`config.mk`:
```
export PLATFORM = ihp-sg13g2
export DESIGN_NAME = led_pwm
export DESIGN_NICKNAME = d
export VERILOG_FILES = /design/src/rtl/led_pwm.sv
export SDC_FILE = /design/constraint.sdc
export NUM_CORES = 1
export LEC_CHECK = 0
export ABC_CLOCK_PERIOD_IN_PS = 2100
export BUFFER_PORTS_ARGS = -buffer_cell sg13g2_buf_2
export CAP_MARGIN = 5
export CORE_MARGIN = 24
export CORE_UTILIZATION = 55
export DETAILED_ROUTE_END_ITERATION = 10
export PLACE_DENSITY = 0.76
export REMOVE_ABC_BUFFERS = 1
export SKIP_CTS_REPAIR_TIMING = 1
export SYNTH_ARGS = -nofsm -noshare
export SYNTH_HDL_FRONTEND = slang
export SYNTH_SLANG_ARGS = --single-unit
export TNS_END_PERCENT = 5
```
`constraint.sdc`:
```
create_clock -name clk -period 2.1 [get_ports clk]
set_clock_uncertainty 0.15 [all_clocks]
set_input_delay 0.525 -clock clk [delete_from_list [all_inputs] [get_ports clk]]
set_output_delay 0.525 -clock clk [all_outputs]
set_load 0.05 [all_outputs]
```
`src/rtl/led_pwm.sv`:
```
// Memory-mapped multi-channel LED PWM driver with shared prescaler, per-channel
// shadowed duty (frame-aligned updates) and optional blink gating.
module led_pwm #(
   parameter int unsigned NUM_CHANNELS = 8,
   parameter int unsigned PWM_BITS     = 8,
   parameter int unsigned PRESC_BITS   = 16,
   parameter int unsigned BLINK_BITS   = 8
) (
   input  logic                    clk,
   input  logic                    resetn,
   input  logic [31:0]             address_in,
   input  logic                    sel_in,
   input  logic                    read_in,
   output logic [31:0]             read_value_out,
   input  logic [3:0]              write_mask_in,
   input  logic [31:0]             write_value_in,
   output logic                    ready_out,
   output logic [NUM_CHANNELS-1:0] pwm_out
);

   logic [3:0]              idx;
   logic                    wr_en;
   logic                    wr_presc;
   logic                    wr_blink;
   logic [31:0]             cur_word;
   logic [31:0]             wr_word;
   logic                    tick;
   logic                    wrap;

   logic                    enable_q, enable_d;
   logic                    blink_en_q, blink_en_d;
   logic [PRESC_BITS-1:0]   presc_q, presc_d;
   logic [PRESC_BITS-1:0]   pcnt_q, pcnt_d;
   logic [BLINK_BITS-1:0]   blink_q, blink_d;
   logic [BLINK_BITS-1:0]   bcnt_q, bcnt_d;
   logic                    phase_q, phase_d;
   logic [NUM_CHANNELS-1:0] bmask_q, bmask_d;
   logic [PWM_BITS-1:0]     fcnt_q, fcnt_d;
   logic [PWM_BITS-1:0]     duty_q   [NUM_CHANNELS];
   logic [PWM_BITS-1:0]     duty_d   [NUM_CHANNELS];
   logic [PWM_BITS-1:0]     shadow_q [NUM_CHANNELS];
   logic [PWM_BITS-1:0]     shadow_d [NUM_CHANNELS];
   logic [NUM_CHANNELS-1:0] pwm_q, pwm_d;

   logic                    unused_bus;

   assign idx      = address_in[5:2];
   assign wr_en    = sel_in & (|write_mask_in);
   assign wr_presc = wr_en && (idx == 4'd1);
   assign wr_blink = wr_en && (idx == 4'd2);

   assign unused_bus = ^{address_in[31:6], address_in[1:0], read_in, wr_word};

   // Register view of the addressed word, shared by the read path and the byte-lane merge.
   always_comb begin
      cur_word = '0;
      case (idx)
         4'd0: cur_word[1:0] = {blink_en_q, enable_q};
         4'd1: cur_word[PRESC_BITS-1:0] = presc_q;
         4'd2: cur_word[BLINK_BITS-1:0] = blink_q;
         4'd3: cur_word[NUM_CHANNELS-1:0] = bmask_q;
         default: begin
            for (int unsigned i = 0; i < NUM_CHANNELS; i++) begin
               if (32'(idx) == i + 32'd4) cur_word[PWM_BITS-1:0] = duty_q[i];
            end
         end
      endcase
   end

   always_comb begin
      wr_word = cur_word;
      for (int unsigned b = 0; b < 4; b++) begin
         if (write_mask_in[b]) wr_word[8*b +: 8] = write_value_in[8*b +: 8];
      end
   end

   assign read_value_out = sel_in ? cur_word : '0;
   assign ready_out      = sel_in;

   always_comb begin
      enable_d   = enable_q;
      blink_en_d = blink_en_q;
      presc_d    = presc_q;
      blink_d    = blink_q;
      bmask_d    = bmask_q;
      duty_d     = duty_q;

      if (wr_en) begin
         case (idx)
            4'd0: begin
               enable_d   = wr_word[0];
               blink_en_d = wr_word[1];
            end
            4'd1: presc_d = wr_word[PRESC_BITS-1:0];
            4'd2: blink_d = wr_word[BLINK_BITS-1:0];
            4'd3: bmask_d = wr_word[NUM_CHANNELS-1:0];
            default: begin
               for (int unsigned i = 0; i < NUM_CHANNELS; i++) begin
                  if (32'(idx) == i + 32'd4) duty_d[i] = wr_word[PWM_BITS-1:0];
               end
            end
         endcase
      end
   end

   assign tick = (pcnt_q == presc_q);
   assign wrap = tick && (fcnt_q == '1);

   always_comb begin
      pcnt_d   = pcnt_q;
      fcnt_d   = fcnt_q;
      bcnt_d   = bcnt_q;
      phase_d  = phase_q;
      shadow_d = shadow_q;

      if (!enable_q) begin
         pcnt_d   = '0;
         fcnt_d   = '0;
         bcnt_d   = '0;
         phase_d  = 1'b0;
         shadow_d = duty_q;
      end else begin
         pcnt_d = tick ? '0 : pcnt_q + PRESC_BITS'(1);
         if (wr_presc) pcnt_d = '0;
         if (tick) fcnt_d = fcnt_q + PWM_BITS'(1);
         // Shadow samples the pre-write duty, so a write on the wrap cycle waits one more frame.
         if (wrap) begin
            shadow_d = duty_q;
            if (bcnt_q == blink_q - BLINK_BITS'(1)) begin
               bcnt_d  = '0;
               phase_d = ~phase_q;
            end else begin
               bcnt_d = bcnt_q + BLINK_BITS'(1);
            end
         end
         if (blink_q == '0) begin
            bcnt_d  = '0;
            phase_d = 1'b0;
         end
         if (wr_blink) bcnt_d = '0;
      end
   end

   always_comb begin
      pwm_d = '0;
      for (int unsigned i = 0; i < NUM_CHANNELS; i++) begin
         pwm_d[i] = enable_q
                  & ((shadow_q[i] == '1) | (fcnt_q < shadow_q[i]))
                  & ~(blink_en_q & phase_q & bmask_q[i]);
      end
   end

   always_ff @(posedge clk) begin
      if (!resetn) begin
         enable_q   <= 1'b0;
         blink_en_q <= 1'b0;
         presc_q    <= '0;
         pcnt_q     <= '0;
         blink_q    <= '0;
         bcnt_q     <= '0;
         phase_q    <= 1'b0;
         bmask_q    <= '0;
         fcnt_q     <= '0;
         pwm_q      <= '0;
         for (int unsigned i = 0; i < NUM_CHANNELS; i++) begin
            duty_q[i]   <= '0;
            shadow_q[i] <= '0;
         end
      end else begin
         enable_q   <= enable_d;
         blink_en_q <= blink_en_d;
         presc_q    <= presc_d;
         pcnt_q     <= pcnt_d;
         blink_q    <= blink_d;
         bcnt_q     <= bcnt_d;
         phase_q    <= phase_d;
         bmask_q    <= bmask_d;
         fcnt_q     <= fcnt_d;
         pwm_q      <= pwm_d;
         for (int unsigned i = 0; i < NUM_CHANNELS; i++) begin
            duty_q[i]   <= duty_d[i];
            shadow_q[i] <= shadow_d[i];
         end
      end
   end

   assign pwm_out = pwm_q;

endmodule
```
==> results of run 1 <==
[registers in the layout, indices dropped and copies added (netlist names)]
signal and count:
pwm_out 8, presc_q 16, bcnt_q 8, blink_q 8
shadow_q 64, fcnt_q 8, blink_en_q 1, pcnt_q 16
enable_q 1, bmask_q 8, phase_q 1, duty_q 64
[placed cells by master (no fill, tap or decap), drive strengths merged, types with 5 or more instances in the layout]
| cell type | netlist | final |
|---|---|---|
| a21o | 12 | 12 |
| a21oi | 37 | 37 |
| a221oi | 36 | 36 |
| a22oi | 25 | 25 |
| and2 | 171 | 171 |
| buf | 117 | 253 |
| dfrbpq | 203 | 203 |
| inv | 33 | 33 |
| mux2 | 150 | 150 |
| mux4 | 5 | 5 |
| nand2 | 64 | 64 |
| nand2b | 24 | 24 |
| nand3 | 39 | 39 |
| nand4 | 17 | 17 |
| nor2 | 83 | 83 |
| nor2b | 48 | 48 |
| nor3 | 17 | 17 |
| nor4 | 10 | 10 |
| o21ai | 55 | 55 |
| tiehi | 1 | 203 |
| tielo | 1 | 16 |
| xnor2 | 22 | 22 |
| xor2 | 31 | 31 |
[cell families (layout without fill, tap and decap cells)]
logic type                count (synthesis)  after routing  share of synthesized area
AOI/OAI and AO/OA                       165            165                     0.0843
xor gates and xnor gates                 53             53                     0.0363
buffers and inverters                   150            286                     0.0687
DFF                                     203            203                      0.470
muxes                                   155            155                      0.137
other                                     2            219                   0.000685
and+or+nand+nor                         486            486                      0.203
[layer usage]
layer / share of wire / track usage
Metal2: 0.51 / 0.244
Metal3: 0.43 / 0.154
Metal4: 0.061 / 0.00705
Metal5: 0.00062 / 0
[worst max-delay path by stage]
stage                                 from  cells past startpoint                       end  slack [ns]
floorplan           fcnt_q[3]$_SDFFE_PN0P_                      7  shadow_q[0]$_SDFFE_PN0P_       -0.67
global placement             address_in[2]                      9         read_value_out[0]       -0.24
detailed placement           address_in[5]                     10         read_value_out[5]       -0.26
CTS                          address_in[5]                     10         read_value_out[5]       -0.27
global route                 address_in[4]                     10         read_value_out[5]       -0.21
finish                       address_in[4]                      9         read_value_out[7]       -0.18
[where the power goes]
group	internal, uW	total, uW	switching (uW)
Sequential	5270	5290	17.3
Combinational	183	446	263
Clock	2170	3310	1140
[through the flow]
stage | cells | total power [uW] | instance area, sq um | utilization | setup WS (ns)
final | 1567 | 9040 | 25300 | 0.669 | -0.177
after global routing | 1567 | 9240 | 25300 | 0.669 | -0.210
after CTS | 1565 | 9030 | 24900 | 0.660 | -0.268
after detailed placement | 1531 | 5740 | 23500 | 0.622 | -0.262
after global placement | 1531 | 5730 | 23500 | 0.622 | -0.240
after floorplan | 1314 | 5530 | 21500 | - | -0.674
[cell type report]
class                           count  area (sq um)  area share
Sequential cell                   203          9940       0.394
Multi-Input combinational cell    859          9820       0.389
Timing Repair Buffer              219          2270      0.0900
Tie cell                          219          1590      0.0629
Clock buffer                       34          1430      0.0568
Inverter                           33           189     0.00747
[tightest hold or removal path, cell delays in order (launching register included)]
cell	delay, ns
dfrbpq_1	0.19
nand2_1	0.04
a221oi_1	0.06
==> impl_results.md, run 1 <==
- Syn Area/Cell: roughly 17 sq um
- DP HPWL: about 35000 um
- H-tree depth: 2
- Crit-path cells: buf_16, nor2b_2, buf_8, a22oi_1, o21ai_1, a22oi_1, nand3_1, and2_1, buf_4
- Failing checks: setup timing
- Layout Area Growth over Synthesis: 19.2%
- Final Hold Vio Count: 0
- TNS Setup: -1.07 ns
- GP Congestion: between 0.5 and 0.6
- Leak: 0.941 uW
- Crit path launch type: input port
- Outcome: complete, but fails checks
- Full die area: 59700 sq um
- Synth top area share: 0.470
- Pin count of the biggest net entering global routing: 9
- Crit path time final: 2.28 ns
- Fillcell total: approximately 1800
- Area contributors post-synth: dfrbpq_1 (47%), mux2_1 (13%), and2_1 (7.3%)
- Via Count: roughly 9300
- Seq cells post-synth: roughly 200
- Die X: ~240 um
- Drt first pass iters: 5
- Residual DRC count: 0
- Total CTS buffers: 31
- CP max stage cell: a22oi_1
- Worst Setup End Kind: primary output
- CP max FO: 8
- Share of post-route cells with drive strength above 1: 0.110
- Synth unique cells: 40
- Least-Margin Pin Slew: 0.477 ns
- Clk buf depth: 3
- Core Box Area: 37800 sq um
- Critical Path Max Stage Delay: 0.18 ns
- Clk sinks: between 200 and 250
- RSZ-0062 raised after global routing: yes
- GR Overflow Total: 0
- RR Endpoint: shadow_q[14]$_SDFFE_PN0P_
- Pwr Density: 358 nW/um^2
- Top cell by count, worst path: a22oi_1
- WS Path Type: in2out
- CP delay by family, top: compound AO/OA/AOI/OAI gates
- Routed len/inst: 28.6 um
- Synthesized cell area: roughly 21000 sq um
- Final WS setup: -0.177 ns
- Wl on Metal2: 22700 um
- Most common cell in the netlist: dfrbpq_1
- Final nets: roughly 1600
- Seq/Total Area, Yosys: 0.470
- Synth warn: 1
- Initial Util: 0.561
- Num ports: ~110
- Max-fanout violation count: 0
- Final Max Tran Viols: 0
- R2r setup slk: approximately 0.15 ns
- Vias in the first global route: 9252
- Reg2Reg Depth: 10
- First-pass GRT wire length: 67000 um
- Hold/Removal Path Class: reg2reg
- Top cell type by total area after synthesis: dfrbpq_1
- Initial DRC count: ~670
- Hold path depth: 2
- Min Hold Slack: around 0.18 ns
- F_max: ~440 MHz
- DR WL Metal3: between 15000 and 20000 um
- Clock latency on the worst-skew pair: around 0.31 ns
- Initial antenna violation count: 0
- Die Y: about 240 um
- Root Driver: buf_8
- Drt via density: a little under 6
- Ys flop type: dfrbpq_1
- Hold endpoint: pwm_out[1]$_SDFF_PN0_
- Clock slew at reported path FFs: 0.03 ns
- PortBufs: approximately 50
- Tot GR Track Use: 0.0986
- CP arrival: between 1.5 and 2 ns
- Reg2Reg Launch Point: fcnt_q[3]$_SDFFE_PN0P_
- Hold_sp: shadow_q[55]$_SDFFE_PN0P_
- Period utilization: 1.08
- Slew headroom: 0.810
- Detail Route Metal4 WL: around 2700 um
- Max_cap viols: 0
- Num rows: a little over 50
- Maximum vdd drop: between 0.004 and 0.005 V
- Antenna Cells: 0
- WP data required: roughly 1.4 ns
- Cell count after synthesis: 1214
- Final setup viols: 16
- CTS tree: done
- Total Wirelength: about 45000 um
- Antenna-violating nets left: 0
- Commonest cells in the netlist: dfrbpq_1 (203), and2_1 (171), mux2_1 (150), nor2_1 (82)
- TAP cells: 0
- Buf/Inv on CP: 3
Power figures use the tool's default switching activity.
==> run 2, diff against run 1 <==
--- a/config.mk
+++ b/config.mk
@@ -11,6 +11,7 @@
 export CORE_MARGIN = 24
 export CORE_UTILIZATION = 55
 export DETAILED_ROUTE_END_ITERATION = 10
+export GPL_TIMING_DRIVEN = 1
 export PLACE_DENSITY = 0.76
 export REMOVE_ABC_BUFFERS = 1
 export SKIP_CTS_REPAIR_TIMING = 1
==> constraint.sdc (replaced) <==
create_clock -name clk -period 2.1 [get_ports clk]
set_clock_uncertainty 0.15 [all_clocks]
set_input_delay 0.42 -clock clk [delete_from_list [all_inputs] [get_ports clk]]
set_output_delay 0.42 -clock clk [all_outputs]
set_load 0.05 [all_outputs]
==> run 2 against run 1 <==
  * Sequential cell count stayed put
  * Core utilization fell by 0.79 points
  * Sequential power hardly changed
  * The run now ends clean
  * Worst hold slack better by 0.0073 ns
  * Register-to-register slack got worse by 0.03 ns
  * Critical path type unchanged
  * Power fell by 0.11%
  * Die area did not move
  * Largest cell class unchanged
  * Critical path depth increased by 1
  * Clock-buffer cell count did not move
  * Non-clock buffer count shrank 18
  * Wire length is 0.80% higher
  * Combinational power shrank 4%
==> impl_results.md, run 2 (synthesis results as in run 1) <==
- Num rows: 51
- GR Overflow Total: 0
- DR WL Metal3: ~20000 um
- PortBufs: 51
- Crit-path cells: buf_16, nor2b_2, buf_8, a22oi_1, nor3_2, a21oi_1, nand4_1, buf_2, and2_1, buf_8
- Clock slew at reported path FFs: about 0.03 ns
- DP HPWL: 35500 um
- Residual DRC count: 0
- Hold endpoint: shadow_q[37]$_SDFFE_PN0P_
- Antenna Cells: 0
- WS Path Type: in2out
- RSZ-0062 raised after global routing: yes
- TAP cells: 0
- Pin count of the biggest net entering global routing: 9
- CTS tree: done
- Layout Area Growth over Synthesis: 17.8%
- GP Congestion: around 0.59
- Final Hold Vio Count: 0
- Via Count: 9260
- Full die area: just under 60000 sq um
- First-pass GRT wire length: slightly below 70000 um
- Crit path from: address_in[4]
- Clk buf depth: 3
- Buf/Inv on CP: 4
- Slew headroom: 0.860
- Uppermost layer routed: Metal4
- Reg2Reg Depth: 10
- Final setup viols: 0
- Total CTS buffers: 31
- Initial Util: 0.561
- Pwr Density: 362 nW/um^2
- Outcome: finished clean
- Wl on Metal2: about 23000 um
- Root Driver: buf_8
- Tot GR Track Use: 0.100
- Drt via density: 5.98
- Crit path time final: 2.08 ns
- Clk sinks: 203
- CP max FO: 5
- Routed len/inst: just under 30 um
- CP delay by family, top: simple AND/OR/NAND/NOR gates
- Final nets: between 1500 and 2000
- CP max stage cell: nand4_1
- Leak: around 0.95 uW
- CP arrival: between 1.5 and 2 ns
- H-tree depth: 2
- Crit path launch type: input port
- Maximum vdd drop: 0.00482 V
- Drt first pass iters: 5
- Final Max Tran Viols: 0
- Die Y: around 240 um
- Hold path depth: 2
- Share of post-route cells with drive strength above 1: 0.100
- Initial antenna violation count: 0
- Total Wirelength: ~45000 um
- Worst Setup End Kind: primary output
- Top cell by count, worst path: buf_8
- Die X: around 240 um
- Min Hold Slack: roughly 0.18 ns
- Most frequent cells in the layout: dfrbpq_1 (203), tiehi (203), and2_1 (171), mux2_1 (150), buf_1 (104)
- Detail Route Metal4 WL: ~2700 um
- Hold_sp: duty_q[37]$_SDFFE_PN0P_
- Least-Margin Pin Slew: 0.351 ns
- Max_cap viols: 0
- R2r setup slk: 0.12 ns
- Critical Path Max Stage Delay: 0.20 ns
- Vias in the first global route: a little over 9000
- RR Endpoint: bcnt_q[7]$_SDFFE_PP0P_
- Final WS setup: approximately 0.023 ns
- Period utilization: 0.989
- Core Box Area: about 38000 sq um
- Hold/Removal Path Class: reg2reg
- Num ports: 113
- F_max: 481 MHz
- Dpl ws: -0.0595 ns
- Antenna-violating nets left: 0
- Initial DRC count: 642
- Top flop regs: duty_q (64), shadow_q (64)
- Max-fanout violation count: 0
- Clock latency on the worst-skew pair: roughly 0.31 ns
- Reg2Reg Launch Point: pcnt_q[0]$_SDFF_PP0_
- WP data required: around 1.5 ns
run 2: area by class of cell:
type	count	area [sq um]
multi-input combinational	859	9810
clock buffer	34	1430
fill	1826	12800
tie	219	1590
timing repair buffer	201	1990
sequential	203	9940
inverter	33	189
run 2: layer usage:
metal,track usage,vias up
Metal4,0.00867,0
Metal3,0.158,354
Metal1,-,4763
Metal5,0,-
Metal2,0.244,4143
run 2: report_power, final:
group	internal [uW]	switching [uW]
clock network	2170	1150
logic	166	261
registers	5270	17.3
total	7600	1430
run 2: worst max path at each step:
| stage | end | cells past startpoint |
|---|---|---|
| after floorplan | shadow_q[0]$_SDFFE_PN0P_ | 7 |
| after global placement | read_value_out[4] | 9 |
| after detailed placement | read_value_out[4] | 9 |
| after CTS | read_value_out[4] | 9 |
| after global routing | read_value_out[4] | 10 |
| final | read_value_out[4] | 10 |
run 2: per-stage QoR:
stage	instances	total power [uW]	utilization	area (sq um)	setup TNS (ns)
6_report	1549	9030	0.661	25000	0
5_1_grt	1549	9220	0.661	25000	-0.0812
4_1_cts	1546	9020	0.655	24700	-0.103
3_5_place_dp	1512	5730	0.617	23300	-0.151
3_3_place_gp	1512	5720	0.617	23300	-0.149
2_1_floorplan	1314	5530	-	21500	-41.79
run 2: tightest hold or removal path: stages (launching register included):
cell and delay, ns:
dfrbpq_1 0.19, a21oi_1 0.08, nor2b_1 0.03
==> run 3, diff against run 2 <==
--- a/config.mk
+++ b/config.mk
@@ -5,7 +5,7 @@
 export SDC_FILE = /design/constraint.sdc
 export NUM_CORES = 1
 export LEC_CHECK = 0
-export ABC_CLOCK_PERIOD_IN_PS = 2100
+export ABC_CLOCK_PERIOD_IN_PS = 1960
 export BUFFER_PORTS_ARGS = -buffer_cell sg13g2_buf_2
 export CAP_MARGIN = 5
 export CORE_MARGIN = 24
==> constraint.sdc (replaced) <==
create_clock -name clk -period 1.96 [get_ports clk]
set_clock_uncertainty 0.15 [all_clocks]
set_input_delay 0.392 -clock clk [delete_from_list [all_inputs] [get_ports clk]]
set_output_delay 0.392 -clock clk [all_outputs]
set_load 0.05 [all_outputs]
==> run 3 against run 2 <==
  * Sequential power rose by 7.0%
  * Power rose by 7.1%
  * Worst hold slack lost 0.0030 ns
  * Combinational power up 11%
  * The run now ends with setup timing unresolved
  * Via count grew 2.9%
  * Highest routed layer is now Metal5
  * Clock power up 6.6%
  * Setup slack got worse by 0.053 ns
  * Critical path depth stayed put
  * Sequential cell count stayed put
  * Design area is 1.6% higher
  * First-iteration DRC count decreased by 2.2%
  * Core utilization up 1.0 points
==> impl_results.md, run 3 (synthesis results as in run 1) <==
- Outcome: complete, but fails checks
- Failing checks: setup timing
- WP data required: 1.42 ns
- Post-Place Cells: around 1500
- Final WS setup: -0.0304 ns
- Maximum vdd drop: 0.00912 V
- Crit path time final: 1.99 ns
- DP HPWL: ~36000 um
- CP arrival: about 1.5 ns
- Die X: between 200 and 250 um
- Pin count of the biggest net entering global routing: 9
- Die Y: around 240 um
- GR Overflow Total: 0
- Multi-input logic area: 9860 sq um
- Wl on Metal2: approximately 22000 um
- TAP cells: 0
- Num ports: 113
- Total Wirelength: about 45000 um
- H-tree depth: 2
- Vias in the first global route: around 9200
- Clk sinks: 203
- Dpl cell area: 23600 sq um
- Final setup viols: 3
- First-pass GRT wire length: roughly 68000 um
- Initial antenna violation count: 0
- Final nets: around 1600
- Detail Route Metal4 WL: 3570 um
- Min Hold Slack: 0.179 ns
- Final Instance Area: roughly 25000 sq um
- Fillcell total: between 1500 and 2000
- Share of post-route cells with drive strength above 1: 0.115
- PortBufs: 51
- Dpl ws: -0.111 ns
- Least-Margin Pin Slew: between 0.4 and 0.5 ns
- Routed len/inst: 28.9 um
- Fin cells: about 1600
- Register Area: ~9900 sq um
- Leak: 0.937 uW
- CP max FO: 5
- Initial Util: 0.561
- Total CTS buffers: 31
- Via Count: 9525
- Drt via density: 6.04
- F_max: 502 MHz
- Clock latency on the worst-skew pair: around 0.30 ns
- Most frequent cells in the layout: dfrbpq_1 (203), tiehi (203), and2_1 (171), mux2_1 (150), buf_1 (117)
- Layout Area Growth over Synthesis: 19.7%
- Pwr Density: between 300 and 400 nW/um^2
- Crit path launch type: input port
- DR WL Metal3: 19600 um
- Worst Setup End Kind: primary output
- Hold/Removal Path Class: reg2reg
- GP Congestion: 0.554
- Final Hold Vio Count: 0
- Antenna Cells: 0
- Max_cap viols: 0
- TNS Setup: -0.0720 ns
- Core Box Area: around 38000 sq um
- Drt first pass iters: 5
- Full die area: between 50000 and 60000 sq um
- Num rows: 51
- Top flop regs: duty_q (64), shadow_q (64)
- Root Driver: buf_8
- CTS tree: done
- RSZ-0062 raised after global routing: yes
- Antenna-violating nets left: 0
- Tot GR Track Use: 0.100
- Clock slew at reported path FFs: 0.03 ns
- Period utilization: 1.02
- WS Path Type: in2out
- Max-fanout violation count: 0
- Uppermost layer routed: Metal5
- Residual DRC count: 0
- Final Max Tran Viols: 0
- Initial DRC count: between 600 and 700
- Slew headroom: 0.822
- Clk buf depth: 3
[run 3: report_power, final]
group          switching, uW  total [uW]  internal, uW
sequential              18.5        5660          5640
combinational            284         476           192
clock                   1210        3540          2320
[run 3: path summary, 6_finish.rpt]
kind	startpoint	depth (start not counted)	slack, ns	to
hold reg to reg	shadow_q[63]$_SDFFE_PN0P_	2	0.18	pwm_out[0]$_SDFF_PN0_
setup / recovery	address_in[4]	10	-0.03	read_value_out[4]
hold / removal	shadow_q[63]$_SDFFE_PN0P_	2	0.18	pwm_out[0]$_SDFF_PN0_
setup reg to reg	pcnt_q[2]$_SDFF_PP0_	10	0.14	bcnt_q[7]$_SDFFE_PP0P_
[run 3: layout make-up]
class / instances / share of cell area
clock buffer: 34 / 0.0565
inverter: 33 / 0.00759
timing repair buffer: 229 / 0.0920
multi-input combinational: 859 / 0.389
tie: 219 / 0.0627
sequential: 203 / 0.392
[run 3: layer usage]
metal	track usage	vias to the layer above
Metal5	0	-
Metal4	0.00845	14
Metal3	0.155	458
Metal2	0.249	4242
Metal1	-	4811
[run 3: metrics by stage]
step           total power (uW)   util
6_report                   9680  0.671
5_1_grt                    9890  0.671
4_1_cts                    9650  0.662
3_5_place_dp               6140  0.624
3_3_place_gp               6140  0.624
2_1_floorplan              5930      -
[run 3: worst max-delay path: stages]
cell,delay (ns)
buf_4,0.08
nor2b_2,0.10
buf_8,0.08
a22oi_1,0.16
nor3_2,0.08
a21oi_2,0.06
nand4_1,0.17
buf_2,0.13
and2_1,0.09
buf_8,0.09
